$ cat src/rtl/mod_calc_pkg.sv
// Shared types and elaboration-time arithmetic helpers for the serial modular reducer.
// The helpers are evaluated as constant functions when the residue tables are built.
package mod_calc_pkg;

    typedef enum logic [1:0] {
        ST_IDLE = 2'd0,
        ST_RUN  = 2'd1,
        ST_DONE = 2'd2
    } state_e;

    // Inputs must already be below m, so one conditional subtract is enough.
    function automatic int unsigned mod_add(input int unsigned a,
                                            input int unsigned b,
                                            input int unsigned m);
        longint unsigned s;
        s = 64'(a) + 64'(b);
        if (s >= 64'(m)) begin
            s = s - 64'(m);
        end
        return 32'(s);
    endfunction

    function automatic int unsigned mod_pow2(input int unsigned e,
                                             input int unsigned m);
        int unsigned r;
        r = 1 % m;
        for (int unsigned i = 0; i < e; i++) begin
            r = mod_add(r, r, m);
        end
        return r;
    endfunction

endpackage

$ cat src/rtl/mod_chunk_lut.sv
// Combinational per-position residue table: (idx, chunk) -> chunk*2^(BASE_SHIFT+CHUNK_W*idx) mod MODULUS.
// Every entry is a constant fixed at elaboration; no multiplier is built.
module mod_chunk_lut
    import mod_calc_pkg::*;
#(
    parameter int MODULUS    = 503,
    parameter int CHUNK_W    = 6,
    parameter int N_CHUNKS   = 8,
    parameter int BASE_SHIFT = 0,
    localparam int RES_W     = $clog2(MODULUS),
    localparam int IDX_W     = $clog2(N_CHUNKS + 1)
) (
    input  logic [IDX_W-1:0]   idx,
    input  logic [CHUNK_W-1:0] chunk,
    output logic [RES_W-1:0]   residue
);

    logic [RES_W-1:0] tbl    [N_CHUNKS][2**CHUNK_W];
    logic [RES_W-1:0] or_acc [N_CHUNKS+1];

    assign or_acc[0] = '0;

    for (genvar gi = 0; gi < N_CHUNKS; gi++) begin : g_pos
        localparam int unsigned WEIGHT = mod_pow2(BASE_SHIFT + CHUNK_W * gi, MODULUS);

        for (genvar gj = 0; gj < 2**CHUNK_W; gj++) begin : g_val
            localparam longint unsigned ENTRY = (64'(gj) * 64'(WEIGHT)) % 64'(MODULUS);
            assign tbl[gi][gj] = RES_W'(ENTRY);
        end

        // One-hot select on idx folded into an OR chain; out-of-range idx yields 0.
        assign or_acc[gi+1] = or_acc[gi] |
                              ((idx == IDX_W'(gi)) ? tbl[gi][chunk] : '0);
    end

    assign residue = or_acc[N_CHUNKS];

endmodule

$ cat src/rtl/mod_reduce_serial.sv
// Time-multiplexed modular reducer: one CHUNK_W slice per cycle through a residue table,
// folded into a modular accumulator, with valid/ready handshakes on both sides.
module mod_reduce_serial
    import mod_calc_pkg::*;
#(
    parameter int MODULUS    = 503,
    parameter int IN_W       = 48,
    parameter int CHUNK_W    = 6,
    parameter int BASE_SHIFT = 0,
    parameter int SKIP_ZERO  = 0,
    localparam int N_CHUNKS  = (IN_W + CHUNK_W - 1) / CHUNK_W,
    localparam int RES_W     = $clog2(MODULUS)
) (
    input  logic             clk,
    input  logic             rst_n,
    input  logic             in_valid,
    output logic             in_ready,
    input  logic [IN_W-1:0]  in_data,
    output logic             out_valid,
    input  logic             out_ready,
    output logic [RES_W-1:0] out_residue,
    output logic             busy
);

    localparam int OP_W  = N_CHUNKS * CHUNK_W;
    localparam int IDX_W = $clog2(N_CHUNKS + 1);
    localparam logic [RES_W:0] MOD_X = (RES_W+1)'(MODULUS);

    if (MODULUS < 2 || MODULUS >= 2**RES_W) begin : g_bad_modulus
        $error("mod_reduce_serial: MODULUS must satisfy 2 <= MODULUS < 2**RES_W");
    end
    if (CHUNK_W < 1) begin : g_bad_chunk
        $error("mod_reduce_serial: CHUNK_W must be at least 1");
    end
    if (IN_W < CHUNK_W) begin : g_bad_width
        $error("mod_reduce_serial: IN_W must be at least CHUNK_W");
    end

    state_e           state_q, state_d;
    logic [OP_W-1:0]  opnd_q, opnd_d;
    logic [IDX_W-1:0] idx_q, idx_d;
    logic [RES_W-1:0] acc_q, acc_d;
    logic             rdy_q, rdy_d;

    logic [RES_W-1:0] lut_res;
    logic [RES_W:0]   sum_raw;
    logic [RES_W-1:0] acc_add;
    logic             last_slice;

    // The operand register shifts right each RUN cycle, so the active slice is always the LSBs.
    mod_chunk_lut #(
        .MODULUS    (MODULUS),
        .CHUNK_W    (CHUNK_W),
        .N_CHUNKS   (N_CHUNKS),
        .BASE_SHIFT (BASE_SHIFT)
    ) u_lut (
        .idx     (idx_q),
        .chunk   (opnd_q[CHUNK_W-1:0]),
        .residue (lut_res)
    );

    always_comb begin
        sum_raw = {1'b0, acc_q} + {1'b0, lut_res};
        acc_add = (sum_raw >= MOD_X) ? RES_W'(sum_raw - MOD_X) : sum_raw[RES_W-1:0];
    end

    assign last_slice = (idx_q == IDX_W'(N_CHUNKS - 1)) ||
                        ((SKIP_ZERO != 0) && ((opnd_q >> CHUNK_W) == '0));

    always_comb begin
        state_d = state_q;
        opnd_d  = opnd_q;
        idx_d   = idx_q;
        acc_d   = acc_q;
        case (state_q)
            ST_IDLE: begin
                if (in_valid && rdy_q) begin
                    opnd_d  = OP_W'(in_data);
                    acc_d   = '0;
                    idx_d   = '0;
                    state_d = ST_RUN;
                end
            end
            ST_RUN: begin
                acc_d  = acc_add;
                idx_d  = idx_q + IDX_W'(1);
                opnd_d = opnd_q >> CHUNK_W;
                if (last_slice) begin
                    state_d = ST_DONE;
                end
            end
            ST_DONE: begin
                if (out_ready) begin
                    state_d = ST_IDLE;
                end
            end
            default: state_d = ST_IDLE;
        endcase
        // Registered ready keeps in_ready low while reset is held and for no longer.
        rdy_d = (state_d == ST_IDLE);
    end

    always_ff @(posedge clk or negedge rst_n) begin
        if (!rst_n) begin
            state_q <= ST_IDLE;
            opnd_q  <= '0;
            idx_q   <= '0;
            acc_q   <= '0;
            rdy_q   <= 1'b0;
        end else begin
            state_q <= state_d;
            opnd_q  <= opnd_d;
            idx_q   <= idx_d;
            acc_q   <= acc_d;
            rdy_q   <= rdy_d;
        end
    end

    assign in_ready    = rdy_q;
    assign out_valid   = (state_q == ST_DONE);
    assign out_residue = acc_q;
    assign busy        = (state_q != ST_IDLE);

endmodule

$ cat config.mk
export PLATFORM = ihp-sg13g2
export DESIGN_NAME = mod_reduce_serial
export DESIGN_NICKNAME = d
export VERILOG_FILES = /design/src/rtl/mod_calc_pkg.sv /design/src/rtl/mod_chunk_lut.sv /design/src/rtl/mod_reduce_serial.sv
export SDC_FILE = /design/constraint.sdc
export NUM_CORES = 1
export LEC_CHECK = 0
export BUFFER_PORTS_ARGS = -buffer_cell sg13g2_buf_4
export CAP_MARGIN = 20
export CORE_MARGIN = 25
export CORE_UTILIZATION = 30
export CTS_CLUSTER_DIAMETER = 120
export DETAILED_ROUTE_END_ITERATION = 8
export PLACE_DENSITY = 0.52
export SLEW_MARGIN = 25
export SYNTH_ARGS = -nofsm -noshare
export SYNTH_HDL_FRONTEND = slang
export SYNTH_SLANG_ARGS = --single-unit
$ cat constraint.sdc
create_clock -name clk -period 3.4 [get_ports clk]
set_input_delay 0.85 -clock clk [delete_from_list [all_inputs] [get_ports clk]]
set_output_delay 0.85 -clock clk [all_outputs]
set_load 0.01 [all_outputs]
# ---- After elaboration in Yosys (flattened, before gate mapping)
# Memory sizes are Yosys's and may differ from the RTL's.
# Cells that the tools add are included.
dict set report word_totals {
  ff_bits 64
  latch_bits 0
  mem_bits_rw 0
  mem_bits_ro 4608
  input_bits 52
  out_inout_bits 12
  wordCells 78
  memories 8
}
dict set report op_classes {
  addsub 3
  mul 0
  n_div 0
  magnitude_cmp 2
  eq_ne 10
  shifts 0
  muxes 35
  bitwise_logic 8
  n_reduce_logical 7
}
# name depth word_bits read_ports rd_ports_with_merged_regs wr line
set mem_list {}
lappend mem_list {{(no name shown)} 64 9 1 0 0 mod_chunk_lut.sv:33} ;# ((idx == IDX_W'(gi)) ? tbl[gi][chunk] : '0);
lappend mem_list {{(no name shown)} 64 9 1 0 0 mod_chunk_lut.sv:33}
lappend mem_list {{(no name shown)} 64 9 1 0 0 mod_chunk_lut.sv:33}
lappend mem_list {{(no name shown)} 64 9 1 0 0 mod_chunk_lut.sv:33}
lappend mem_list {{(no name shown)} 64 9 1 0 0 mod_chunk_lut.sv:33}
lappend mem_list {{(no name shown)} 64 9 1 0 0 mod_chunk_lut.sv:33}
lappend mem_list {{2 more memories} -- -- -- -- -- --}
# op count
set op_table {}
lappend op_table {{$mux 9} 26}
lappend op_table {{$pmux 48 s2} 1}
lappend op_table {{$or 9x9->9} 7}
lappend op_table {{$mux 48} 1}
lappend op_table {{$pmux 9 s2} 1}
lappend op_table {{$eq 4x3->1 const B} 4}
lappend op_table {{$add 9x9->10} 1}
lappend op_table {{$ge 10x9->1 const B} 1}
lappend op_table {{$sub 9x9->9 const B} 1}
lappend op_table {{$eq 4x2->1 const B} 2}
lappend op_table {{$pmux 4 s2} 1}
lappend op_table {{$ge 7x7->1 const B} 1}
lappend op_table {{$not 6->7} 1}
lappend op_table {{$mux 2} 3}
lappend op_table {{$pmux 2 s3} 1}
lappend op_table {{$add 4x1->4 const B} 1}
lappend op_table {{$eq 4x1->1 const B} 1}
lappend op_table {{$logic_not 2->1} 2}
lappend op_table {{$logic_not 4->1} 1}
lappend op_table {{$mux 4} 1}
lappend op_table {{$reduce_bool 2->1} 2}
lappend op_table {{$eq 2x1->1 const B} 1}
lappend op_table {{$eq 2x2->1 const B} 1}
lappend op_table {{$ne 2x2->1 const B} 1}
lappend op_table {{2 further kinds} 2}

# ---- Logic depth before layout (Yosys ltp)
dict set report depth {
  word_depth 16
  ltp_mapped 26
  mapped_depth_nobuf 18
}

# ---- Cells and area by module
# Synthesis repeated with hierarchy kept, for this count alone.
dict set report hier_totals {
  hier_cells 1360
  hier_area_um2 16021.2
}
# mod instances cells_per_inst area_per_inst_um2 seq_area_each_um2
set modules_own_cells {}
lappend modules_own_cells {mod_chunk_lut 1 848 8656.7 0.0}
lappend modules_own_cells {mod_reduce_serial 1 512 7364.5 3135.3}

# ---- Least setup slack after synthesis
# OpenSTA, ideal clock, no wires.
dict set report synth_timing {
  kind {register to register}
  startpoint {register opnd_q[0]}
  endpoint {register acc_q[2] (netlist: out_residue[2])}
  setup_ns 0.129
  t_arrival_ns 2.947
  required_ns 3.271
  path_slack_ns 0.324
  path_stages_with_launch 23
  path_buffers 5
  synth_period_minus_slack_ns 3.076
  cell_sequence {dfrbpq_1 -> buf_16 -> or2_2 -> buf_8 -> o21ai_1 -> nor2b_1 -> or4_1 -> a221oi_1 -> and4_1 -> buf_8 -> nor4_2 -> nor4_2 -> a22oi_1 -> a21oi_1 -> a21o_1 -> buf_2 -> mux2_1 -> buf_8 -> nor4_1 -> nor4_1 -> a221oi_1 -> mux2_1 -> a22oi_1}
}
dict set report synth_via {
  elab_chain_cells 16
  elab_cells_between_ends 45
  classes_between {2 x add/sub; 1 x order compare; 26 x mux; 8 x bitwise; 8 x memory}
}
# element line
set synth_lines {}
lappend synth_lines {{start, declared} mod_reduce_serial.sv:40} ;# logic [OP_W-1:0] opnd_q, opnd_d;
lappend synth_lines {{start signal, assigned} mod_reduce_serial.sv:112} ;# opnd_q <= opnd_d;
lappend synth_lines {{$not 6->7 (implied by the code) *} mod_chunk_lut.sv:33}
lappend synth_lines {{$mem_v2 64x9} --}
lappend synth_lines {{$mux 9 (implied by the code) (2 in a row)} mod_chunk_lut.sv:33}
lappend synth_lines {{$mux 9} mod_chunk_lut.sv:33}
lappend synth_lines {{$or 9x9->9 (6 in a row)} mod_chunk_lut.sv:32} ;# assign or_acc[gi+1] = or_acc[gi] |
lappend synth_lines {{$or 9x9->9 *} mod_chunk_lut.sv:32}
lappend synth_lines {{$add 9x9->10 *} mod_reduce_serial.sv:63} ;# sum_raw = {1'b0, acc_q} + {1'b0, lut_res};
lappend synth_lines {{$sub 9x9->9 or $ge 10x9->1 (tied branches)} mod_reduce_serial.sv:64} ;# acc_add = (sum_raw >= MOD_X) ? RES_W'(sum_raw - MOD_X) : sum_raw[RES_W-1:0];
lappend synth_lines {{$mux 9 *} mod_reduce_serial.sv:64}
lappend synth_lines {{$pmux 9 s2 *} mod_reduce_serial.sv:75} ;# case (state_q)
lappend synth_lines {{end signal, assigned} mod_reduce_serial.sv:108} ;# acc_q <= '0;
lappend synth_lines {{end signal, assigned} mod_reduce_serial.sv:114} ;# acc_q <= acc_d;
lappend synth_lines {{end, declared} mod_reduce_serial.sv:42} ;# logic [RES_W-1:0] acc_q, acc_d;
# Mark *: on every way between the ends. The rest lies on a longest branch, timed or not. The select of a mux whose other input is x is not followed.
# A chain may end at the register's enable or synchronous reset.

# ---- Final worst setup path
dict set report layout_timing {
  startpoint {register opnd_q[4]}
  endpoint {register acc_q[4] (netlist: out_residue[4])}
}
# Same word-level chain as after synthesis.

==> results by stage <==
Run status:
- The flow ran to the end, but the final reports show violations.
- The final reports fail on fanout limit.

GRT:
- The via count of the first global-routing pass is 11000.
- The initial antenna violation count is 0.
- Global routing used 9.08% of the available tracks.
- The first-pass GRT wire length is 80.3 mm.
- The total congestion overflow after global routing is 0.
- The largest net degree at the start of global routing is 17.

Setup path:
- The worst setup path is captured at a flip-flop.
- The required time of the critical path is 3.58 ns.
- The number of buffers and inverters on the critical path is 3.
- Walking the worst path, the cells encountered are buf_8 > nor2b_1 > nor2_1 > nor2b_1 > or4_1 > a221oi_1 > buf_2 > and4_2 > nor4_2 > nor4_2 > a22oi_1 > and3_1 > nor4_2 > mux2_2 > nor4_2 > or4_1 > buf_8 > mux2_1 > nand2b_1 > or3_1 > nand3_1.
- The worst register-to-register path ends at out_residue[4]$_DFFE_PN0P_.
- Grouping stages by cell kind, the critical path spends the most delay in simple AND/OR/NAND/NOR gates.
- STA classifies the critical path startpoint as a flip-flop.
- The cell with the largest stage delay on the worst path is sg13g2_or4_1.
- Among the stages of the critical path, the cell type that occurs most often is sg13g2_nor4_2.
- In this run the worst path has a maximum fanout of 7.
- At the worst endpoint, the arrival time is 3.54 ns.
- The largest stage delay on the critical path is 0.27 ns.
- The worst reg2reg path startpoint is opnd_q[4]$_DFFE_PN0P_.
- Measured in cells, the most critical reg-to-reg path has a length of 21.
- The worst setup path is of the flip-flop to flip-flop kind.
- The setup slack on the worst flop-to-flop path is 0.04 ns.

Cells and area:
- The number of antenna diodes in the final layout is 0.
- The proportion of layout cells with a drive suffix above 1 is 16.7%.
- After filler insertion, the fill cell instance count of the layout stands at 3510.
- The signed area change from the synthesized netlist to the final layout is 22.5%.
- Summing all multi-input logic gate instances after layout gives 10500 um^2.
- Registers take 3140 um^2.
- The number of nets in the final layout is 1694.

Clocking:
- The post-cts hold buffer count is 0.
- The number of buffers created by CTS is 17.
- The clock transition at the registers of the reported paths is 0.03 ns.
- TritonCTS built the clock tree.
- The number of H-tree levels is 4.
- The clock reaches the later pin of the worst-skew pair after 0.30 ns.
- The maximum number of buffers from clock root to sink is 2.
- The clock net in this run drives a total of 64 sinks.
- The clock tree root buffer cell is sg13g2_buf_8.

Routing:
- The overall routed net length is 55.4 mm.
- The Metal4 wire length is 5.38 mm.
- The via density per instance is 7.00.
- The detailed router put a total of 24.1 mm of wire on Metal2.
- In the detailed route, the total length drawn on Metal3 is 25.8 mm.
- The count of unresolved DRC violations after routing is 0.
- The number of search-and-repair iterations in the first detailed-routing pass is 5.
- The detailed-route via count is 11500.
- The number of nets with antenna violations after detailed routing is 0.
- The detailed router finished its first iteration with 1119 violations.
- The average wire length per cell after detail routing is 33.8 um.

Synthesis:
- A synthesized cell averages 12.0 um^2.
- The simple-gate share of the synthesized area is 31.0%.
- For this run, the register share of the synthesized area comes to 19.9%.
- By area the synthesized netlist is led by sg13g2_dfrbpq_1 20%, sg13g2_o21ai_1 11%, sg13g2_a21oi_1 7.5%, sg13g2_nand2_1 6.2%, sg13g2_a221oi_1 5.3%.
- The top cell type's share of synthesized area is 19.9%.
- After Yosys synthesis, XOR and XNOR cells account for 2.30% of the synthesized area.
- After synthesis the cells add up to 15800 um^2.
- The combinational family with the most area after synthesis is simple AND/OR/NAND/NOR gates.
- The post-synthesis sequential element count is 64.
- The number of different library cells used by synthesis comes to 40.
- The synthesized-area fraction occupied by ao, oa, aoi and oai cells is 30.0%.
- The number of cells produced by synthesis is 1311.
- The biggest area consumer among synthesized cells is sg13g2_dfrbpq_1.
- The number of nets handed over by synthesis was 1363.
- For this run, the number of Yosys warnings is 1.
- The most common cell in the synthesized netlist is sg13g2_o21ai_1.
- In the synthesized netlist, the cells that appear most often are 198 x sg13g2_o21ai_1, 135 x sg13g2_nand2_1, 131 x sg13g2_a21oi_1.
- In the synthesized netlist, mux cells make up 2.66% of the area.
- The dominant register cell in the synthesized netlist is sg13g2_dfrbpq_1.

Floorplan:
- The floorplan row count is 60.
- In this run the standard cell core region covers 51800 um^2.
- From left edge to right edge, the die measures 279 um.
- The starting utilization of the core area is 30.4%.
- The floorplan step defined a die boundary enclosing 77900 um^2.
- Measured along the y axis, the die boundary spans 279 um.
- The number of top-level design ports is 64.
- The inserted tap cell count is 0.

Placement:
- The detailed placer's ending HPWL is 45.5 mm.
- At the end of routability-driven placement, the weighted congestion stood at 0.600.
- During placement, the flow inserted port buffers numbering 63.

Job:
- Across the run, the number of max-cap violations was 0.

Worst hold path:
- The min-delay analysis places its worst path in the category flip-flop to flip-flop.
- The source of the worst hold timing path is opnd_q[15]$_DFFE_PN0P_.
- Along the worst hold path, the cell count comes to 2.
- For hold timing, the worst endpoint is opnd_q[15]$_DFFE_PN0P_.

Timing:
- The max-fanout violation count is 1.
- The count of final hold-check violations is 0.
- Setup repair after global routing could not meet its margin everywhere.
- The period utilization is 98.8%.
- The minimum clock period after layout is 3.36 ns.
- Setup total negative slack on the finished layout was measured at 0 ns.
- The number of setup violations in the final report is 0.
- At the pin with the least slew margin, the transition time is 0.377 ns.
- Headroom to the max-slew limit came out at 85.0%.
- For this run, the top clock speed supported by timing is 298 MHz.
- Clock skew on the completed layout was measured at 0.0143 ns.
- The number of pins with negative max-slew slack in the final report was 0.
cell usage in the layout, fill, tap and decap left out, types with 27 or more instances in the layout:
master	instances
sg13g2_a221oi_1	58
sg13g2_a21oi_1	129
sg13g2_buf_1	290
sg13g2_buf_2	70
sg13g2_buf_8	30
sg13g2_nand2b_1	33
sg13g2_nand3_1	44
sg13g2_dfrbpq_1	59
sg13g2_nand2_1	135
sg13g2_o21ai_1	198
sg13g2_and2_1	58
sg13g2_a22oi_1	56
sg13g2_buf_4	83
sg13g2_nor2_1	87
sg13g2_nor2b_1	27
through the flow:
step	cells	util (%)	worst slack (ns)	cell area, um^2	hold WS, ns
2_1_floorplan	1311	-	0.324	15800	0.262
3_3_place_gp	1606	35.0	-0.148	18100	0.271
3_5_place_dp	1606	35.0	-0.217	18100	0.275
4_1_cts	1625	36.5	0.00247	18900	0.282
5_1_grt	1640	37.3	-0.127	19300	0.300
6_report	1640	37.3	0.0397	19300	0.280
worst min-delay path, stage by stage (launching register included):
cell and delay, ns:
sg13g2_dfrbpq_1 0.17, sg13g2_nand2_1 0.03, sg13g2_o21ai_1 0.04
final cells by class:
class | count | area share [%]
inverter | 30 | 0.893
timing repair buffer | 474 | 24.4
sequential | 64 | 16.3
clock buffer | 17 | 3.88
multi-input combinational | 1055 | 54.5
logic make-up after synthesis:
family / count (synthesis)
AO/OA/AOI/OAI: 465
multiplexers: 22
XOR/XNOR: 25
flip-flops: 64
buffers and inverters: 192
AND/OR/NAND/NOR: 543
what timing repair did:
| item | 4_1_cts | 5_1_grt |
|---|---|---|
| gates cloned | 0 | 0 |
| gates resized for setup | 12 | 56 |
| pin swaps | 2 | 25 |
| hold endpoints to repair | 0 | 0 |
| endpoints found under the setup margin | 8 | 9 |
| setup buffers | 2 | 15 |
registers in the layout (all words and copies together), names as in the netlist:
signal	count
idx_q	4
in_ready	1
opnd_q	48
out_residue	9
state_q	2
worst max path at each step:
stage	cells past startpoint	to	start	slack [ns]
3_3_place_gp	22	out_residue[3]$_DFFE_PN0P_	opnd_q[3]$_DFFE_PN0P_	-0.15
2_1_floorplan	22	out_residue[2]$_DFFE_PN0P_	opnd_q[0]$_DFFE_PN0P_	0.32
4_1_cts	21	out_residue[2]$_DFFE_PN0P_	opnd_q[2]$_DFFE_PN0P_	0.002
3_5_place_dp	22	out_residue[3]$_DFFE_PN0P_	opnd_q[3]$_DFFE_PN0P_	-0.22
6_report	21	out_residue[4]$_DFFE_PN0P_	opnd_q[4]$_DFFE_PN0P_	0.04
5_1_grt	24	out_residue[3]$_DFFE_PN0P_	opnd_q[5]$_DFFE_PN0P_	-0.13
per-layer routing:
layer   share of wire [%]  up-vias  track usage, %
Metal5               0.16        -               0
Metal2                 44     5409            20.9
Metal4                9.7       18           0.809
Metal1                  -     5353               -
Metal3                 47      693            15.2
Power is left out: the tool's default activity adds up to more than one toggle a clock period on the data nets, which glitch-free logic cannot reach.
